--- src/rtl/mem_stage_lsu.sv ---
// rtl/mem_stage_lsu.sv - RV32I memory-stage load/store unit
// Issues dmem requests, aligns store lanes, extends load data and stalls the pipe while a load is in flight.
module mem_stage_lsu #(
  parameter int TIMEOUT = 64
) (
  input  logic        clk,
  input  logic        rst,
  input  logic        mem_valid,
  input  logic        mem_read,
  input  logic        mem_write,
  input  logic [2:0]  funct3,
  input  logic [31:0] alu_out_mem,
  input  logic [31:0] store_data,
  input  logic [4:0]  rd_addr_mem,
  input  logic        wb_en_mem,
  input  logic        flush_mem,
  output logic        dmem_req,
  output logic        dmem_we,
  output logic [31:0] dmem_addr,
  output logic [3:0]  dmem_wstrb,
  output logic [31:0] dmem_wdata,
  input  logic        dmem_gnt,
  input  logic        dmem_rvalid,
  input  logic [31:0] dmem_rdata,
  output logic        stall_mem,
  output logic        wb_en_out,
  output logic [4:0]  rd_addr_out,
  output logic [31:0] wb_data_out,
  output logic        mem_exc,
  output logic [31:0] exc_addr
);

  typedef enum logic {IDLE, WAIT} state_t;

  state_t      state_q, state_d;
  logic [7:0]  cnt_q, cnt_d;
  logic [31:0] exc_addr_q, exc_addr_d;
  logic        flushed_q, flushed_d;

  logic        is_load, is_store, mem_op;
  logic        f3_legal, misaligned;
  logic [1:0]  size;
  logic [31:0] lane_word, load_data;
  logic [3:0]  strb;

  always_comb begin
    is_load    = mem_valid & mem_read;
    is_store   = mem_valid & mem_write & ~mem_read;
    mem_op     = is_load | is_store;
    size       = funct3[1:0];
    if (is_load) begin
      f3_legal = (funct3 != 3'b011) && (funct3 != 3'b110) && (funct3 != 3'b111);
    end else begin
      f3_legal = (funct3[2] == 1'b0) && (funct3[1:0] != 2'b11);
    end
    misaligned = ((size == 2'b01) && alu_out_mem[0]) ||
                 ((size == 2'b10) && (alu_out_mem[1:0] != 2'b00));
  end

  // Shift the addressed byte/half down to bit 0 before extension.
  always_comb begin
    lane_word = dmem_rdata >> {alu_out_mem[1:0], 3'b000};
    case (funct3)
      3'b000:  load_data = {{24{lane_word[7]}}, lane_word[7:0]};
      3'b001:  load_data = {{16{lane_word[15]}}, lane_word[15:0]};
      3'b100:  load_data = {24'h0, lane_word[7:0]};
      3'b101:  load_data = {16'h0, lane_word[15:0]};
      default: load_data = dmem_rdata;
    endcase
  end

  always_comb begin
    case (size)
      2'b00: begin
        strb       = 4'b0001 << alu_out_mem[1:0];
        dmem_wdata = {4{store_data[7:0]}};
      end
      2'b01: begin
        strb       = 4'b0011 << {alu_out_mem[1], 1'b0};
        dmem_wdata = {2{store_data[15:0]}};
      end
      default: begin
        strb       = 4'hF;
        dmem_wdata = store_data;
      end
    endcase
  end

  always_comb begin
    state_d     = state_q;
    cnt_d       = cnt_q;
    exc_addr_d  = exc_addr_q;
    flushed_d   = flushed_q;
    dmem_req    = 1'b0;
    stall_mem   = 1'b0;
    wb_en_out   = 1'b0;
    wb_data_out = alu_out_mem;
    mem_exc     = 1'b0;
    if (!rst) begin
      case (state_q)
        IDLE: begin
          flushed_d = 1'b0;
          cnt_d     = 8'd0;
          if (flush_mem) begin
            wb_en_out = 1'b0;
          end else if (!mem_op) begin
            wb_en_out = mem_valid & wb_en_mem;
          end else if (!f3_legal || misaligned) begin
            mem_exc    = 1'b1;
            exc_addr_d = alu_out_mem;
          end else begin
            dmem_req  = 1'b1;
            stall_mem = ~(is_store & dmem_gnt);
            if (is_load && dmem_gnt) begin
              state_d = WAIT;
            end
          end
        end
        WAIT: begin
          stall_mem = 1'b1;
          if (flush_mem) begin
            flushed_d = 1'b1;
          end
          // A response arriving on the last allowed cycle beats the timeout.
          if (dmem_rvalid) begin
            stall_mem   = 1'b0;
            wb_en_out   = wb_en_mem & ~(flushed_q | flush_mem);
            wb_data_out = load_data;
            state_d     = IDLE;
          end else if (cnt_q == 8'(TIMEOUT - 1)) begin
            stall_mem  = 1'b0;
            mem_exc    = 1'b1;
            exc_addr_d = alu_out_mem;
            state_d    = IDLE;
          end else begin
            cnt_d = cnt_q + 8'd1;
          end
        end
        default: state_d = IDLE;
      endcase
    end
  end

  always_ff @(posedge clk) begin
    if (rst) begin
      state_q    <= IDLE;
      cnt_q      <= 8'd0;
      exc_addr_q <= 32'h0;
      flushed_q  <= 1'b0;
    end else begin
      state_q    <= state_d;
      cnt_q      <= cnt_d;
      exc_addr_q <= exc_addr_d;
      flushed_q  <= flushed_d;
    end
  end

  assign dmem_we     = dmem_req & is_store;
  assign dmem_wstrb  = dmem_we ? strb : 4'h0;
  assign dmem_addr   = {alu_out_mem[31:2], 2'b00};
  assign rd_addr_out = rd_addr_mem;
  assign exc_addr    = exc_addr_q;

endmodule

--- config.mk ---
export PLATFORM = ihp-sg13g2
export DESIGN_NAME = mem_stage_lsu
export DESIGN_NICKNAME = d
export VERILOG_FILES = /design/src/rtl/mem_stage_lsu.sv
export SDC_FILE = /design/constraint.sdc
export NUM_CORES = 1
export LEC_CHECK = 0
export BUFFER_PORTS_ARGS = -buffer_cell sg13g2_buf_2
export CORE_MARGIN = 25
export CORE_UTILIZATION = 43
export DETAILED_ROUTE_END_ITERATION = 12
export HOLD_SLACK_MARGIN = 0.15
export PLACE_DENSITY = 0.83
export SYNTH_ARGS = -nofsm -noshare
export SYNTH_HDL_FRONTEND = slang
export SYNTH_SLANG_ARGS = --single-unit
--- constraint.sdc ---
create_clock -name clk -period 1.2 [get_ports clk]
set_clock_uncertainty 0.2 [all_clocks]
set_input_delay 0.18 -clock clk [delete_from_list [all_inputs] [get_ports clk]]
set_output_delay 0.18 -clock clk [all_outputs]
set_load 0.05 [all_outputs]
==> results of run 1 <==
what timing repair did:
item                       in CTS  in global routing
hold endpoints to repair       38                  3
pin swaps                      15                 29
setup buffers                  20                 16
setup endpoints to repair     100                 95
hold buffers                   36                  1
resized for setup             126                 54
critical path, delay by kind of cell (launching register included):
family | cells | cell delay (ns)
AO/OA/AOI/OAI | 1 | 0.07
flip-flops | 1 | 0.19
buffers and inverters | 2 | 0.21
AND/OR/NAND/NOR | 4 | 0.58
cells in the final DEF (no fill, tap or decap), types with 4 or more instances in the layout:
master	count
buf_2	206
mux2_2	10
inv_1	25
buf_1	72
nor3_2	5
buf_8	54
buf_16	12
nand2_1	32
xnor2_1	4
dlygate4sd3_1	37
tiehi	42
nand2_2	8
nor2_2	6
nor2b_1	61
mux2_1	48
o21ai_1	26
or2_1	8
a21o_1	9
buf_4	37
a22oi_1	31
nor2b_2	9
nor2_1	29
nand3_1	35
dfrbpq_1	40
a21oi_1	13
a21oi_2	14
how the worst max path moves through the flow:
stage / endpoint / slack (ns) / cells past startpoint
after global routing: wb_data_out[25] / -0.55 / 8
after global placement: wb_data_out[17] / -0.40 / 9
after CTS: wb_data_out[27] / -0.41 / 8
final: mem_exc / -0.47 / 7
after floorplan: wb_data_out[19] / -0.43 / 8
after detailed placement: wb_data_out[27] / -0.45 / 9
through the flow:
stage	setup TNS [ns]	instance area (sq um)
5_1_grt	-31.35	12000
3_3_place_gp	-22.91	9790
4_1_cts	-20.77	11500
6_report	-25.93	12000
2_1_floorplan	-14.17	7650
3_5_place_dp	-25.41	9790
sequential cells by signal, indices dropped and copies added (netlist names):
| name | flops |
|---|---|
| exc_addr | 32 |
| state_q | 1 |
| flushed_q | 1 |
| cnt_q | 8 |
layout make-up:
class / instances / area [sq um] / area share
Clock buffer: 10 / 138 / 0.0115
Clock inverter: 6 / 32.7 / 0.00273
Inverter: 20 / 111 / 0.00925
Multi-Input combinational cell: 366 / 4100 / 0.342
Sequential cell: 42 / 2060 / 0.172
Tie cell: 44 / 319 / 0.0267
Timing Repair Buffer: 408 / 5210 / 0.436
cell families after synthesis:
family	count (synthesis)	synth area share
compound gates	93	0.137
other cells	2	0.00211
buf+inv	110	0.136
flops	42	0.299
xor+xnor	5	0.0105
simple gates	210	0.262
mux	58	0.153
metal layers:
metal   vias up  global-route usage
Metal5        -                   0
Metal4        2             0.00748
Metal3      295               0.157
Metal2     2444               0.308
Metal1     2448                   -
power groups by stage:
| stage | Clock, mW | Combinational, mW | Sequential, mW |
|---|---|---|---|
| after floorplan | 0 | 0.805 | 2.05 |
| after global placement | 0 | 1.23 | 1.98 |
| after detailed placement | 0 | 1.25 | 1.98 |
| after CTS | 0.682 | 1.46 | 1.95 |
| after global routing | 0.755 | 1.60 | 1.95 |
| final | 0.677 | 1.53 | 1.95 |
==> impl_metrics.csv, run 1 <==
group,metric,value,unit
power_and_ir_drop,p_comb_frac,0.368,
cts,clk_pin_slew,0.05,ns
routing,post-route-drc-count,0,
timing,rsz0062_at_grt,"true",
routing,drtPass1Iterations,5,
die,core.rowCount,33,
status,status,"finished with violations",
placement,dp.cells,824,
synth,syn_avg_cell_area,13.3,sq um
placement,pre_cts_ws,-0.452,ns
cts,insertion_delay,0.23,ns
final_layout,area_growth,73.7,%
worst_hold_path,hold_class,"in -> reg",
setup_path,r2r_setup_slack,-0.35,ns
setup_path,rr_endpoint,"exc_addr[14]$_SDFFE_PP0P_",
grt,grt.overflow.total,0,
grt,grt_pass1_vias,5016,
synth,syn_area,0.00689,sq mm
setup_path,crit_path_end_kind,"primary output",
routing,drt.antenna.violating_nets,0,
synth,synthDistinctLibCells,33,
synth,ys_seq_area_frac,0.299,
power_and_ir_drop,internal_power,2.93,mW
routing,routed.top_layer,"Metal5",
timing,drv_slew,0,
synth,synth.most_common_cell,"buf_1",
power_and_ir_drop,sw_frac_of_total,0.296,
setup_path,critPathLaunch,"cnt_q[2]$_SDFFE_PP0P_",
final_layout,nFillCells,634,
setup_path,cp_max_fo,2,
die,num_tap_cells,0,
setup_path,timing.critical_path.mode_cell,"buf_8",
setup_path,rr_worst_depth,9,
final_layout,antenna_cells,0,
synth,ys_ff_latch,42,
grt,antenna_found_initial,0,
placement,place_hpwl,21100,um
synth,yosysTopAreaCell,"dfrbpq_1",
timing,setup_slack,-0.466,ns
routing,wirelength,28100,um
setup_path,crit_path_top_delay_cell,"dfrbpq_2",
setup_path,timing.rr.start,"cnt_q[2]$_SDFFE_PP0P_",
power_and_ir_drop,power_frac_seq,0.470,
synth,synth_warnings,1,
routing,wl_per_cell,31.4,um
final_layout,nets,1004,
die,coreArea,0.0157,sq mm
timing,setup_viol,82,
routing,via_per_inst,5.79,
die,initial_utilization,0.439,
grt,grt_pass1_wl,38900,um
routing,drt_iter0_drc,466,
synth,netlist_instances,520,
routing,wl_metal2,14600,um
setup_path,path_class,"reg -> out",
setup_path,arrival,1.29,ns
die,pin_count,255,
cts,h-tree-depth,3,
cts,cts_tree,"built",
power_and_ir_drop,p_leak,365,nW
cts,clock_sinks,42,
power_and_ir_drop,total_power,4.16,mW
synth,synth.top_cells.by_area,"dfrbpq_1 30%, mux2_1 14%, nor2b_1 9.0%",
setup_path,path_cells,"nand3_1 -> nor3_2 -> and4_1 -> a21oi_2 -> buf_8 -> nor2_2 -> buf_8",
timing,min_period_over_period,1.39,
cts,numCtsBuffers,9,
worst_hold_path,holdPathStages,5,
timing,finalCriticalPeriod,1.67,ns
timing,hold_viol_final,0,
timing,drv_fanout,0,
power_and_ir_drop,ir_worst_vdd,0.00667,V
worst_hold_path,hold_path_end,"state_q$_SDFF_PP0_",
routing,dr_wl_metal3,11100,um
routing,via_count,5189,
routing,metal4RoutedLength,2340,um
flow_run,max-cap-violations,0,
cts,ctsRootBufferMaster,"buf_4",
timing,hold_ws,0.0733,ns
grt,grt_max_degree,9,
placement,gp_congestion,0.624,
final_layout,stdcell_count,896,
power_and_ir_drop,p_sw,1.23,mW
setup_path,worst_setup_path_start_kind,"flop",
synth,synth_top_area_frac,0.299,
power_and_ir_drop,clock_power_share,0.163,
synth,synth_top_flop_cell,"dfrbpq_1",
worst_hold_path,hp-start,"mem_valid",
die,design.die.area,0.0312,sq mm
status,violations,"negative setup slack",
final_layout,post-route-util,0.763,
setup_path,cp_slowest_stage_delay,0.19,ns
timing,max_freq,600,MHz
final_layout,layout-drive-gt1-share,0.411,
grt,grt.total_usage,0.113,
die,die_h,177,um
power_and_ir_drop,p_per_area,348,mW/mm^2
placement,place.port_buffers,242,
setup_path,cp.required,0.82,ns
synth,synth_commonest_cells,"74 x buf_1, 68 x nor2b_1, 55 x mux2_1",
die,die_w,177,um
timing,worst_pin_slew,0.237,ns
timing,slew-limit-headroom,0.906,
cts,cts_buffer_depth,2,
No activity file was read; power rests on OpenSTA's default activity.
==> run 2: changes to the inputs <==
- CELL_PAD_IN_SITES_DETAIL_PLACEMENT: unset -> 1
- CELL_PAD_IN_SITES_GLOBAL_PLACEMENT: unset -> 1
- CORE_UTILIZATION: 43 -> 30
- PLACE_DENSITY: 0.83 -> unset
- PLACE_DENSITY_LB_ADDON: unset -> 0.1
==> impl_metrics.csv, run 2 (same netlist as run 1, synthesis figures left out) <==
group,metric,value,unit
cts,ctsRootBufferMaster,"buf_8",
placement,place_hpwl,23300,um
die,coreArea,0.0222,sq mm
final_layout,largest_reg_flops,32,
cts,insertion_delay,0.18,ns
timing,min_period_over_period,1.30,
routing,routed.top_layer,"Metal4",
worst_hold_path,hp-start,"rd_addr_mem[4]",
power_and_ir_drop,ir_worst_vdd,0.00679,V
setup_path,path_delay_family,"buffers and inverters",
status,violations,"negative setup slack",
setup_path,path_cells,"buf_16 -> mux2_1 -> mux2_1 -> nor2b_1 -> o21ai_1 -> buf_2 -> buf_8 -> nand3_1 -> buf_8",
final_layout,layout-drive-gt1-share,0.419,
timing,setup_slack,-0.364,ns
power_and_ir_drop,p_per_area,369,mW/mm^2
setup_path,timing.rr.start,"cnt_q[2]$_SDFFE_PP0P_",
final_layout,stdcell_count,897,
setup_path,crit_path_top_delay_cell,"mux2_1",
setup_path,cp_slowest_stage_delay,0.17,ns
die,die_h,202,um
worst_hold_path,hold_class,"in -> out",
routing,wirelength,28600,um
die,design.die.area,0.0406,sq mm
timing,finalCriticalPeriod,1.56,ns
final_layout,area_growth,76.2,%
routing,via_count,4766,
timing,rsz0062_at_grt,"true",
die,pin_count,255,
timing,worst_pin_slew,0.212,ns
placement,gp_congestion,0.601,
final_layout,layout_common_cells,"206 x buf_2, 69 x buf_1, 63 x buf_8",
routing,wl_per_cell,31.9,um
timing,max_freq,639,MHz
setup_path,path_class,"in -> out",
final_layout,antenna_cells,0,
routing,drt.antenna.violating_nets,0,
grt,grt_pass1_wl,40500,um
grt,grt.total_usage,0.0920,
cts,cts_buffer_depth,2,
routing,wl_metal2,15400,um
routing,post-route-drc-count,0,
routing,drt_iter0_drc,300,
setup_path,critPathLaunch,"alu_out_mem[1]",
setup_path,worst_setup_path_start_kind,"input pin",
placement,dp.cells,831,
die,num_tap_cells,0,
die,initial_utilization,0.310,
timing,hold_ws,0.160,ns
timing,setup_viol,79,
timing,drv_fanout,0,
grt,grt_max_degree,9,
routing,drtPass1Iterations,4,
power_and_ir_drop,p_leak,651,nW
timing,hold_viol_final,0,
timing,fin_setup_tns,-18.07,ns
cts,h-tree-depth,3,
setup_path,cp_max_fo,8,
grt,antenna_found_initial,0,
routing,via_per_inst,5.31,
timing,slew-limit-headroom,0.916,
final_layout,nets,1006,
grt,grt_pass1_vias,5216,
final_layout,layout_commonest_cell,"buf_2",
cts,cts_tree,"built",
setup_path,path_buf_inv,4,
setup_path,arrival,1.18,ns
grt,grt.overflow.total,0,
routing,dr_wl_metal3,12300,um
timing,drv_slew,0,
placement,pre_cts_ws,-0.406,ns
routing,metal4RoutedLength,827,um
die,die_w,202,um
cts,numCtsBuffers,9,
flow_run,max-cap-violations,0,
cts,clock_sinks,42,
die,core.rowCount,39,
status,status,"finished with violations",
placement,place.port_buffers,242,
setup_path,crit_path_end_kind,"primary output",
setup_path,cp.required,0.82,ns
-- run 2: repair_timing --
action / in CTS / in global routing
resized for setup: 132 / 48
pin swaps: 28 / 36
hold buffers: 35 / 0
hold endpoints to repair: 33 / 0
setup endpoints to repair: 103 / 103
setup buffers: 26 / 10
-- run 2: per-stage QoR --
stage                     utilization  instance area, sq um  total power [mW]
after floorplan                     -                  7650              2.85
after global placement          0.445                  9880              3.22
after detailed placement        0.445                  9880              3.24
after CTS                       0.534                 11900              4.47
after global routing            0.547                 12100              4.66
final                           0.547                 12100              4.48
-- run 2: area by class of cell --
| cell class | count | area [sq um] |
|---|---|---|
| flip-flops and latches | 42 | 2060 |
| multi-input cells | 366 | 4090 |
| fillers | 1590 | 10100 |
| inverters | 20 | 112 |
| tie cells | 44 | 319 |
| clock inverters | 6 | 32.7 |
| clock buffers | 9 | 212 |
| repair buffers | 410 | 5310 |
-- run 2: final timing paths --
kind | endpoint | slack (ns) | depth (start not counted)
worst min-delay path | rd_addr_out[4] | 0.16 | 0
worst max register to register | exc_addr[14]$_SDFFE_PP0P_ | -0.17 | 8
worst min register to register | exc_addr[6]$_SDFFE_PP0P_ | 0.18 | 2
worst max-delay path | wb_data_out[21] | -0.36 | 9
-- run 2: worst register-to-register path: cells and delay by family, from the launching register on --
kind	cells	stage delay (ns)
AND/OR/NAND/NOR	3	0.42
buffers and inverters	3	0.27
flip-flops	1	0.18
multiplexers	1	0.13
AO/OA/AOI/OAI	1	0.05
-- run 2: per-layer routing --
layer | vias up | track usage
Metal5 | - | 0
Metal4 | 0 | 0.00177
Metal3 | 94 | 0.142
Metal2 | 2215 | 0.234
Metal1 | 2457 | -
-- run 2: power breakdown --
group | internal, mW | switching (mW)
clock | 0.566 | 0.434
combinational | 0.685 | 0.833
sequential | 1.95 | 0.0128
total | 3.20 | 1.28
